`src/rtl/gfx_pkg.sv`:
```
// Shared definitions for gfx_reg_loader: register address map, CTRL bit
// positions, FSM state encoding and the coordinate word type.
package gfx_pkg;

  typedef logic [15:0] coord_t;

  localparam int NUM_REGS = 10;

  localparam logic [3:0] ADDR_P1_X       = 4'd0;
  localparam logic [3:0] ADDR_P1_Y       = 4'd1;
  localparam logic [3:0] ADDR_P2_X       = 4'd2;
  localparam logic [3:0] ADDR_P2_Y       = 4'd3;
  localparam logic [3:0] ADDR_BALL_X     = 4'd4;
  localparam logic [3:0] ADDR_BALL_Y     = 4'd5;
  localparam logic [3:0] ADDR_BALL_Z     = 4'd6;
  localparam logic [3:0] ADDR_P1_SCORE   = 4'd7;
  localparam logic [3:0] ADDR_P2_SCORE   = 4'd8;
  localparam logic [3:0] ADDR_GAME_STATE = 4'd9;
  localparam logic [3:0] ADDR_CTRL       = 4'hF;

  localparam int CTRL_FORCE_BIT  = 0;
  localparam int CTRL_FREEZE_BIT = 1;

  typedef enum logic [1:0] {
    IDLE    = 2'd0,
    PENDING = 2'd1,
    COMMIT  = 2'd2
  } state_t;

endpackage

```
`src/rtl/gfx_frame_timeout.sv`:
```
// Saturating frame counter: counts ticks while enabled and flags expiry in the
// same cycle the LIMIT-th tick arrives. LIMIT = 0 never expires.
module gfx_frame_timeout #(
  parameter logic [15:0] LIMIT = 16'd0
) (
  input  logic clk,
  input  logic rst,
  input  logic i_clear,
  input  logic i_enable,
  input  logic i_tick,
  output logic o_expired
);

  logic [15:0] r_count;
  logic        w_at_limit;
  logic        w_hits_limit;

  always_ff @(posedge clk or negedge rst) begin
    if (!rst) begin
      r_count <= 16'd0;
    end else if (i_clear) begin
      r_count <= 16'd0;
    end else if (i_enable && i_tick && (r_count != LIMIT)) begin
      r_count <= r_count + 16'd1;
    end
  end

  assign w_at_limit   = (r_count == LIMIT);
  assign w_hits_limit = i_tick && (r_count == (LIMIT - 16'd1));

  assign o_expired = (LIMIT != 16'd0) && i_enable && !i_clear &&
                     (w_at_limit || w_hits_limit);

endmodule

```
`src/rtl/gfx_reg_loader.sv`:
```
// Double-buffered register loader: CPU writes land in shadow registers and are
// copied to the active set at a frame boundary. Optional: GFX_SCORE_REGS_EN.
module gfx_reg_loader
  import gfx_pkg::*;
#(
  parameter logic [3:0]  CS_CODE       = 4'h1,
  parameter logic [15:0] FRAME_TIMEOUT = 16'd0
) (
  input  logic        clk,
  input  logic        rst,
  input  logic [3:0]  chipselect,
  input  logic [15:0] databus,
  input  logic [3:0]  data_address,
  input  logic        frame_end,
  output logic [15:0] paddle_1_x,
  output logic [15:0] paddle_1_y,
  output logic [15:0] paddle_2_x,
  output logic [15:0] paddle_2_y,
  output logic [15:0] ball_x,
  output logic [15:0] ball_y,
  output logic [15:0] ball_z,
  output logic [15:0] player_1_score,
  output logic [15:0] player_2_score,
  output logic [15:0] game_state,
  output logic        pending,
  output logic        commit_done
);

  // Score slots only exist as real registers when the score feature is built.
  function automatic logic reg_present(input int idx);
`ifdef GFX_SCORE_REGS_EN
    return (idx < NUM_REGS);
`else
    return (idx < NUM_REGS) &&
           (idx != int'(ADDR_P1_SCORE)) && (idx != int'(ADDR_P2_SCORE));
`endif
  endfunction

  coord_t r_shadow [NUM_REGS];
  coord_t r_active [NUM_REGS];
  state_t r_state;
  logic   r_freeze;
  logic   r_commit_req;
  logic   r_commit_done;

  logic w_sel;
  logic w_shadow_wr;
  logic w_ctrl_wr;
  logic w_force;
  logic w_expired;
  logic w_trigger;
  logic w_to_enable;
  logic w_to_clear;

  assign w_sel       = (chipselect == CS_CODE);
  assign w_shadow_wr = w_sel && (data_address <= ADDR_GAME_STATE) &&
                       reg_present(int'(data_address));
  assign w_ctrl_wr   = w_sel && (data_address == ADDR_CTRL);
  assign w_force     = w_ctrl_wr && databus[CTRL_FORCE_BIT];

  always_ff @(posedge clk or negedge rst) begin
    if (!rst) begin
      for (int i = 0; i < NUM_REGS; i++) begin
        if (reg_present(i)) r_shadow[i] <= '0;
      end
    end else begin
      for (int i = 0; i < NUM_REGS; i++) begin
        if (reg_present(i) && w_shadow_wr && (data_address == 4'(i))) begin
          r_shadow[i] <= databus;
        end
      end
    end
  end

  always_ff @(posedge clk or negedge rst) begin
    if (!rst) begin
      r_freeze <= 1'b0;
    end else if (w_ctrl_wr) begin
      r_freeze <= databus[CTRL_FREEZE_BIT];
    end
  end

  assign w_to_enable = (r_state == PENDING) && r_freeze;
  assign w_to_clear  = (r_state == COMMIT) || !r_freeze;

  gfx_frame_timeout #(
    .LIMIT(FRAME_TIMEOUT)
  ) u_timeout (
    .clk      (clk),
    .rst      (rst),
    .i_clear  (w_to_clear),
    .i_enable (w_to_enable),
    .i_tick   (frame_end),
    .o_expired(w_expired)
  );

  assign w_trigger = (frame_end && !r_freeze) || w_force || w_expired;

  // The trigger is latched for one cycle so COMMIT follows the sampling edge
  // by one cycle; back-to-back triggers collapse into a single commit.
  always_ff @(posedge clk or negedge rst) begin
    if (!rst) begin
      r_state       <= IDLE;
      r_commit_req  <= 1'b0;
      r_commit_done <= 1'b0;
      for (int i = 0; i < NUM_REGS; i++) begin
        if (reg_present(i)) r_active[i] <= '0;
      end
    end else begin
      r_commit_done <= 1'b0;
      r_commit_req  <= (r_state == PENDING) && !r_commit_req && w_trigger;
      case (r_state)
        IDLE: begin
          if (w_shadow_wr) r_state <= PENDING;
        end
        PENDING: begin
          if (r_commit_req) r_state <= COMMIT;
        end
        COMMIT: begin
          for (int i = 0; i < NUM_REGS; i++) begin
            if (reg_present(i)) r_active[i] <= r_shadow[i];
          end
          r_commit_done <= 1'b1;
          r_state       <= w_shadow_wr ? PENDING : IDLE;
        end
        default: r_state <= IDLE;
      endcase
    end
  end

  assign paddle_1_x = r_active[ADDR_P1_X];
  assign paddle_1_y = r_active[ADDR_P1_Y];
  assign paddle_2_x = r_active[ADDR_P2_X];
  assign paddle_2_y = r_active[ADDR_P2_Y];
  assign ball_x     = r_active[ADDR_BALL_X];
  assign ball_y     = r_active[ADDR_BALL_Y];
  assign ball_z     = r_active[ADDR_BALL_Z];
  assign game_state = r_active[ADDR_GAME_STATE];

`ifdef GFX_SCORE_REGS_EN
  assign player_1_score = r_active[ADDR_P1_SCORE];
  assign player_2_score = r_active[ADDR_P2_SCORE];
`else
  assign player_1_score = 16'd1;
  assign player_2_score = 16'd2;
`endif

  assign pending     = (r_state != IDLE);
  assign commit_done = r_commit_done;

endmodule

```
`config.mk`:
```
export PLATFORM = asap7
export DESIGN_NAME = gfx_reg_loader
export DESIGN_NICKNAME = d
export VERILOG_FILES = /design/src/rtl/gfx_pkg.sv /design/src/rtl/gfx_frame_timeout.sv /design/src/rtl/gfx_reg_loader.sv
export SDC_FILE = /design/constraint.sdc
export NUM_CORES = 1
export LEC_CHECK = 0
export BUFFER_PORTS_ARGS = -buffer_cell BUFx2_ASAP7_75t_R
export CAP_MARGIN = 25
export CORE_MARGIN = 1
export CORE_UTILIZATION = 40
export CORNER = TC
export CTS_CLUSTER_DIAMETER = 20
export DETAILED_ROUTE_END_ITERATION = 8
export SLEW_MARGIN = 20
export SYNTH_ARGS = -nofsm -noshare
export SYNTH_HDL_FRONTEND = slang
export SYNTH_SLANG_ARGS = --single-unit
export TNS_END_PERCENT = 30
```
`constraint.sdc`:
```
# times in ps, capacitances in fF
create_clock -name clk -period 358 [get_ports clk]
set_input_delay 107.4 -clock clk [delete_from_list [all_inputs] [get_ports clk]]
set_output_delay 107.4 -clock clk [all_outputs]
set_load 1 [all_outputs]
```
==> results by group, run 1 <==
Timing
  • Final setup fails: 0
  • Slew headroom: 0.265
  • Hold WS: 16.8 ps
  • Final Skew: 7.17 ps
  • Fmax: 2.98 GHz
  • Final WS setup: 22.1 ps
  • Minimum clock period: 336 ps
  • Setup TNS: 0 ps
  • RSZ-0062 raised after global routing: no
  • Slew @ Worst Pin: 235 ps
  • Max Slew Vio Count: 0
  • Fin crit share: 0.938
  • Final Hold Viols: 0

GRT
  • Largest net degree at the start of global routing: 118
  • GRT Util Overall: 0.0910
  • Grt total ovfl: 0
  • First-pass GRT wire length: 5860 um
  • Vias in the first global route: 10,200

Yosys
  • Ys flop type: DFFASRHQNx1
  • Post-synth top cells: DFFASRHQNx1, INVx1, OA21x2
  • Async set-reset flop share out of synthesis: 1.00
  • Part of the Yosys area used for sequential elements: 0.586
  • Top cells by area, synth: DFFASRHQNx1, OA21x2, OR3x1
  • Post-synth top area cell: DFFASRHQNx1
  • Mapped Area: 169 um^2
  • Yosys cell types: 29
  • Top cell type's share of synthesized area: 0.586
  • Cells after synthesis: 1,144
  • Total number of yosys warnings: 1
  • Most common cell in the netlist: DFFASRHQNx1
  • Average cell area after synthesis: 0.148 um^2
  • Register bit count reported by yosys: 261

Critical path
  • Reg2reg setup slack: 58 ps
  • CP Data Arrival Time: 229 ps
  • CP Max Fanout: 4
  • Worst reg2reg path depth: 4
  • Crit Path Category: register to output port
  • Worst setup EP type: output port
  • CP Data Required Time: 251 ps
  • Crit path launch type: register

Detailed routing
  • Post-route ant nets: 0
  • DR WL/cell: 2.27 um
  • Routed vias: 11,400
  • DRC: 0
  • 1st-pass router iterations: 4
  • WL final: 3880 um
  • Vias per cell: 6.69
  • Initial DRC count: 281

CTS
  • Max Buffers Root-to-Sink: 3
  • Clock-pin slew on the worst setup and hold paths: 16 ps
  • Num CTS Buffers: 31
  • CTS root buf: BUFx4
  • Post_cts resized: 0
  • H-tree Lvls: 1
  • Setup bufs post-CTS: 0
  • CTS Hold Buffers Added: 0
  • Clock latency reported for the late side of the worst-skew pair: 103 ps
  • CTS tree: built
  • Number of clock sinks: 261

Floorplan
  • Die footprint: 508 um^2
  • Die width: 22.5 um
  • Core area: 416 um^2
  • Row Count: 75
  • Chip height: 22.5 um
  • Ports: 189
  • Initial core utilization: 0.406

Pwr
  • Overall power: 2.39 mW
  • VDD IR max: 3.72 mV
  • Pleak: 142 nW
  • Pwr dens: 11,900 nW/um^2

Status
  • Outcome: complete, no violations

Final layout
  • Layout Nets: 1,570
  • Fill count: 2,230
  • Layout area overhead: 18.4%
  • Fraction of layout cells with a size suffix above 1: 0.288
  • Non-Filler Instances: 1,711
  • ANT cells: 0

Place
  • Placed Cells: 1,660
  • Port-buffer cells: 156
  • Detailed placer's ending HPWL: 2520 um
  • Setup slack at placement: 27.9 ps
  • Gp weighted congestion: 0.537

Min path
  • Worst hold path type: input pin to async pin

Run
  • Max cap viols: 0
==> registers in the layout (all words and copies together), names as in the netlist, 16 cells and up <==
signal,count
paddle_2_y,16
paddle_2_x,16
paddle_1_x,16
game_state,16
r_shadow,128
paddle_1_y,16
ball_x,16
ball_z,16
ball_y,16
==> report_power, final <==
group / internal, mW / switching, mW
Clock: 0.391 / 0.296
Sequential: 0.932 / 0.0609
Combinational: 0.346 / 0.362
==> layout make-up <==
type / instances / area [um^2] / area share
clock buffers: 50 / 7.54 / 0.0377
clock inverters: 1 / 0.0729 / 0.000365
inverters: 232 / 10.2 / 0.0509
multi-input cells: 546 / 51.5 / 0.258
flip-flops and latches: 261 / 98.9 / 0.495
well taps: 150 / 4.37 / 0.0219
tie cells: 293 / 12.8 / 0.0641
repair buffers: 178 / 14.4 / 0.0723
==> worst max-delay path, cell delays in order, from the launching register on <==
cell	delay [ps]
DFFASRHQNx1	77
NAND2x1	26
BUFx2	23
==> worst paths after layout <==
kind                                            from                    endpoint
max                           r_state[1]$_DFFE_PN0P_                     pending
min in group clk                           frame_end      r_commit_req$_DFF_PN0_
max reg2reg                   r_state[0]$_DFFE_PN0P_       ball_z[3]$_DFFE_PN0P_
min                                              rst   paddle_1_y[5]$_DFFE_PN0P_
max in group asynchronous                        rst    r_shadow[70]$_DFFE_PN0P_
min reg2reg                r_shadow[109]$_DFFE_PN0P_  paddle_2_y[13]$_DFFE_PN0P_
==> stage by stage <==
step	area (um^2)	utilization
after floorplan	182	-
after global placement	192	0.463
after detailed placement	192	0.463
after CTS	200	0.481
after global routing	200	0.481
final	200	0.481
==> kinds of logic after synthesis <==
kind of cell | after synthesis | share of synthesized area
other cells | 2 | 0.000518
flops | 261 | 0.586
compound gates | 261 | 0.154
buf+inv | 335 | 0.109
simple gates | 285 | 0.151
==> layout by cell type (no fill, tap or decap), types with 2 or more instances in the layout <==
| cell type | instances |
|---|---|
| TIEHIx1 | 263 |
| DFFASRHQNx1 | 261 |
| INVx1 | 231 |
| OA21x2 | 208 |
| BUFx2 | 165 |
| OR3x1 | 145 |
| NAND2x1 | 70 |
| AND3x1 | 51 |
| AO21x1 | 50 |
| BUFx8 | 37 |
| TIELOx1 | 30 |
| BUFx6f | 12 |
| BUFx3 | 9 |
| NOR2x1 | 3 |
| AND4x1 | 3 |
| AND2x2 | 3 |
| BUFx4 | 3 |
| INVx3 | 2 |
| AO22x1 | 2 |
| OR4x2 | 2 |
==> layer usage <==
| layer | share of wire | wire [um] | global-route usage | up-vias |
|---|---|---|---|---|
| M1 | - | - | - | 4099 |
| M2 | 0.39 | 1520 | 0.230 | 6430 |
| M3 | 0.46 | 1800 | 0.175 | 776 |
| M4 | 0.11 | 441 | 0.0257 | 136 |
| M5 | 0.029 | 111 | 0.0180 | 0 |
| M6 | 0 | 0 | 0 | 0 |
| M7 | 0 | 0 | 0 | - |
Note: power is estimated with default switching activity, not from simulation.
==> run 2, diff against run 1 <==
Clock period 358 ps to 395 ps, I/O delays scaled along.
==> run 2 against run 1 <==
Net effect:
- clock-buffer cell count fell by 2
- register-to-register slack better by 54 ps
- total power down 11%
- combinational power shrank 6.5%
- highest routed layer unchanged
- sequential share of layout area grew 0.19 points
==> results by group, run 2 (synthesis gave the netlist of run 1 again) <==
Critical path
  • Worst flop-to-flop path startpoint: r_state[0]$_DFFE_PN0P_
  • Critical Path, Cell by Cell: NAND2x1 -> BUFx2
  • Crit path largest cell delay: 73 ps
  • CP Max Fanout: 3
  • CP Data Required Time: 277 ps
  • CP Data Arrival Time: 225 ps
  • Worst setup EP type: output port
  • Crit path launch type: register
  • Crit path max-delay cell type: DFFASRHQNx1
  • Origin of the worst setup path: r_state[1]$_DFFE_PN0P_
  • Crit Path Category: register to output port

GRT
  • Vias in the first global route: 10,300
  • Grt total ovfl: 0
  • Largest net degree at the start of global routing: 100
  • GRT Util Overall: 0.0917
  • First-pass GRT wire length: 5890 um

Final layout
  • Commonest non-fill, non-tap cell in the layout: TIEHIx1
  • Sequential Area: 98.9 um^2
  • Number of flip-flops under the largest register name: 128
  • Fill count: 2,183
  • Commonest non-fill, non-tap cells in the layout: TIEHIx1, DFFASRHQNx1, INVx1
  • Top reg by flops: r_shadow
  • Layout area overhead: 17.9%
  • Post-Layout Inst Area: 199 um^2
  • ANT cells: 0
  • Final core occ: 0.479
  • Multi-input combinational cell area: 51.5 um^2
  • Layout Nets: 1,571
  • Fraction of layout cells with a size suffix above 1: 0.287

CTS
  • Number of clock sinks: 261
  • Setup bufs post-CTS: 0
  • CTS tree: built
  • Num CTS Buffers: 31
  • Post_cts resized: 0
  • CTS Hold Buffers Added: 0
  • CTS root buf: BUFx4
  • H-tree Lvls: 1
  • Max Buffers Root-to-Sink: 3
  • Clock-pin slew on the worst setup and hold paths: 15 ps
  • Clock latency reported for the late side of the worst-skew pair: 104 ps

Pwr
  • VDD IR max: 3.03 mV
  • Pwr dens: 10,700 nW/um^2
  • Pleak: 141 nW

Floorplan
  • Die footprint: 508 um^2
  • Die width: 22.5 um
  • Chip height: 22.5 um
  • Ports: 189
  • Core area: 416 um^2
  • Initial core utilization: 0.406
  • Row Count: 75

Timing
  • Minimum clock period: 343 ps
  • Max Slew Vio Count: 0
  • Slew @ Worst Pin: 297 ps
  • Setup TNS: 0 ps
  • Slew headroom: 0.0710
  • Final Skew: 7.23 ps
  • Fmax: 2.91 GHz
  • Final setup fails: 0
  • RSZ-0062 raised after global routing: no
  • Final Hold Viols: 0
  • Fin crit share: 0.869

Place
  • Port-buffer cells: 156
  • Area of placed instances: 193 um^2
  • Detailed placer's ending HPWL: 2560 um
  • Gp weighted congestion: 0.535

Detailed routing
  • 1st-pass router iterations: 4
  • Vias per cell: 6.85
  • WL final: 3940 um
  • DR WL/cell: 2.30 um
  • Initial DRC count: 268
  • Post-route ant nets: 0
  • Routed vias: 11,700
  • DRC: 0

Min path
  • Worst hold path type: input pin to async pin

Run
  • Max cap viols: 0

Status
  • Outcome: complete, no violations
run 2: cell types whose count changed in the layout (fill, tap and decap cells not counted), sizes merged:
cell  delta
INV      -1
BUF      -1
run 2: path summary, 6_finish.rpt:
path / end / cells after the start / slack [ps]
max: pending / 2 / 52
min: r_shadow[55]$_DFFE_PN0P_ / 1 / 33
max reg2reg: paddle_2_x[15]$_DFFE_PN0P_ / 6 / 112
min reg2reg: paddle_2_y[13]$_DFFE_PN0P_ / 2 / 67
max in group asynchronous: r_shadow[101]$_DFFE_PN0P_ / 2 / 185
min in group clk: r_commit_req$_DFF_PN0_ / 3 / 55
run 2: where the power goes:
part           internal [mW]  total (mW)  switching (mW)  leakage (nW)
logic                  0.328       0.661           0.333          90.5
clock network          0.305       0.566           0.261          8.54
registers              0.845       0.900          0.0552          41.6
total                   1.48        2.13           0.649           141
run 2: worst max-delay path: cells and delay by family (launching register included):
| kind | cells | cell delay (ps) |
|---|---|---|
| flops | 1 | 73 |
| simple gates | 1 | 26 |
| buf+inv | 1 | 23 |
run 2: cell type report:
class / instances / share of cell area
multi-input combinational: 546 / 0.259
tap: 150 / 0.0220
inverter: 232 / 0.0511
sequential: 261 / 0.497
timing repair buffer: 179 / 0.0736
tie: 293 / 0.0644
clock buffer: 48 / 0.0334
run 2: per-stage QoR:
stage | power, mW | setup slack, ps | std cells | hold slack, ps
finish | 2.13 | 51.7 | 1709 | 32.7
global placement | 1.56 | 45.0 | 1659 | 69.1
floorplan | 1.34 | 83.0 | 1435 | 64.7
detailed placement | 1.58 | 43.2 | 1661 | 67.9
global route | 2.21 | 35.2 | 1709 | 31.8
CTS | 2.14 | 44.0 | 1709 | 34.1
run 2: metal layers:
layer,vias up,routed length [um],GRT usage
M1,4098,-,-
M2,6704,1580,0.232
M3,762,1820,0.175
M4,141,403,0.0233
M5,0,130,0.0218
M6,0,0,0
M7,-,0,0
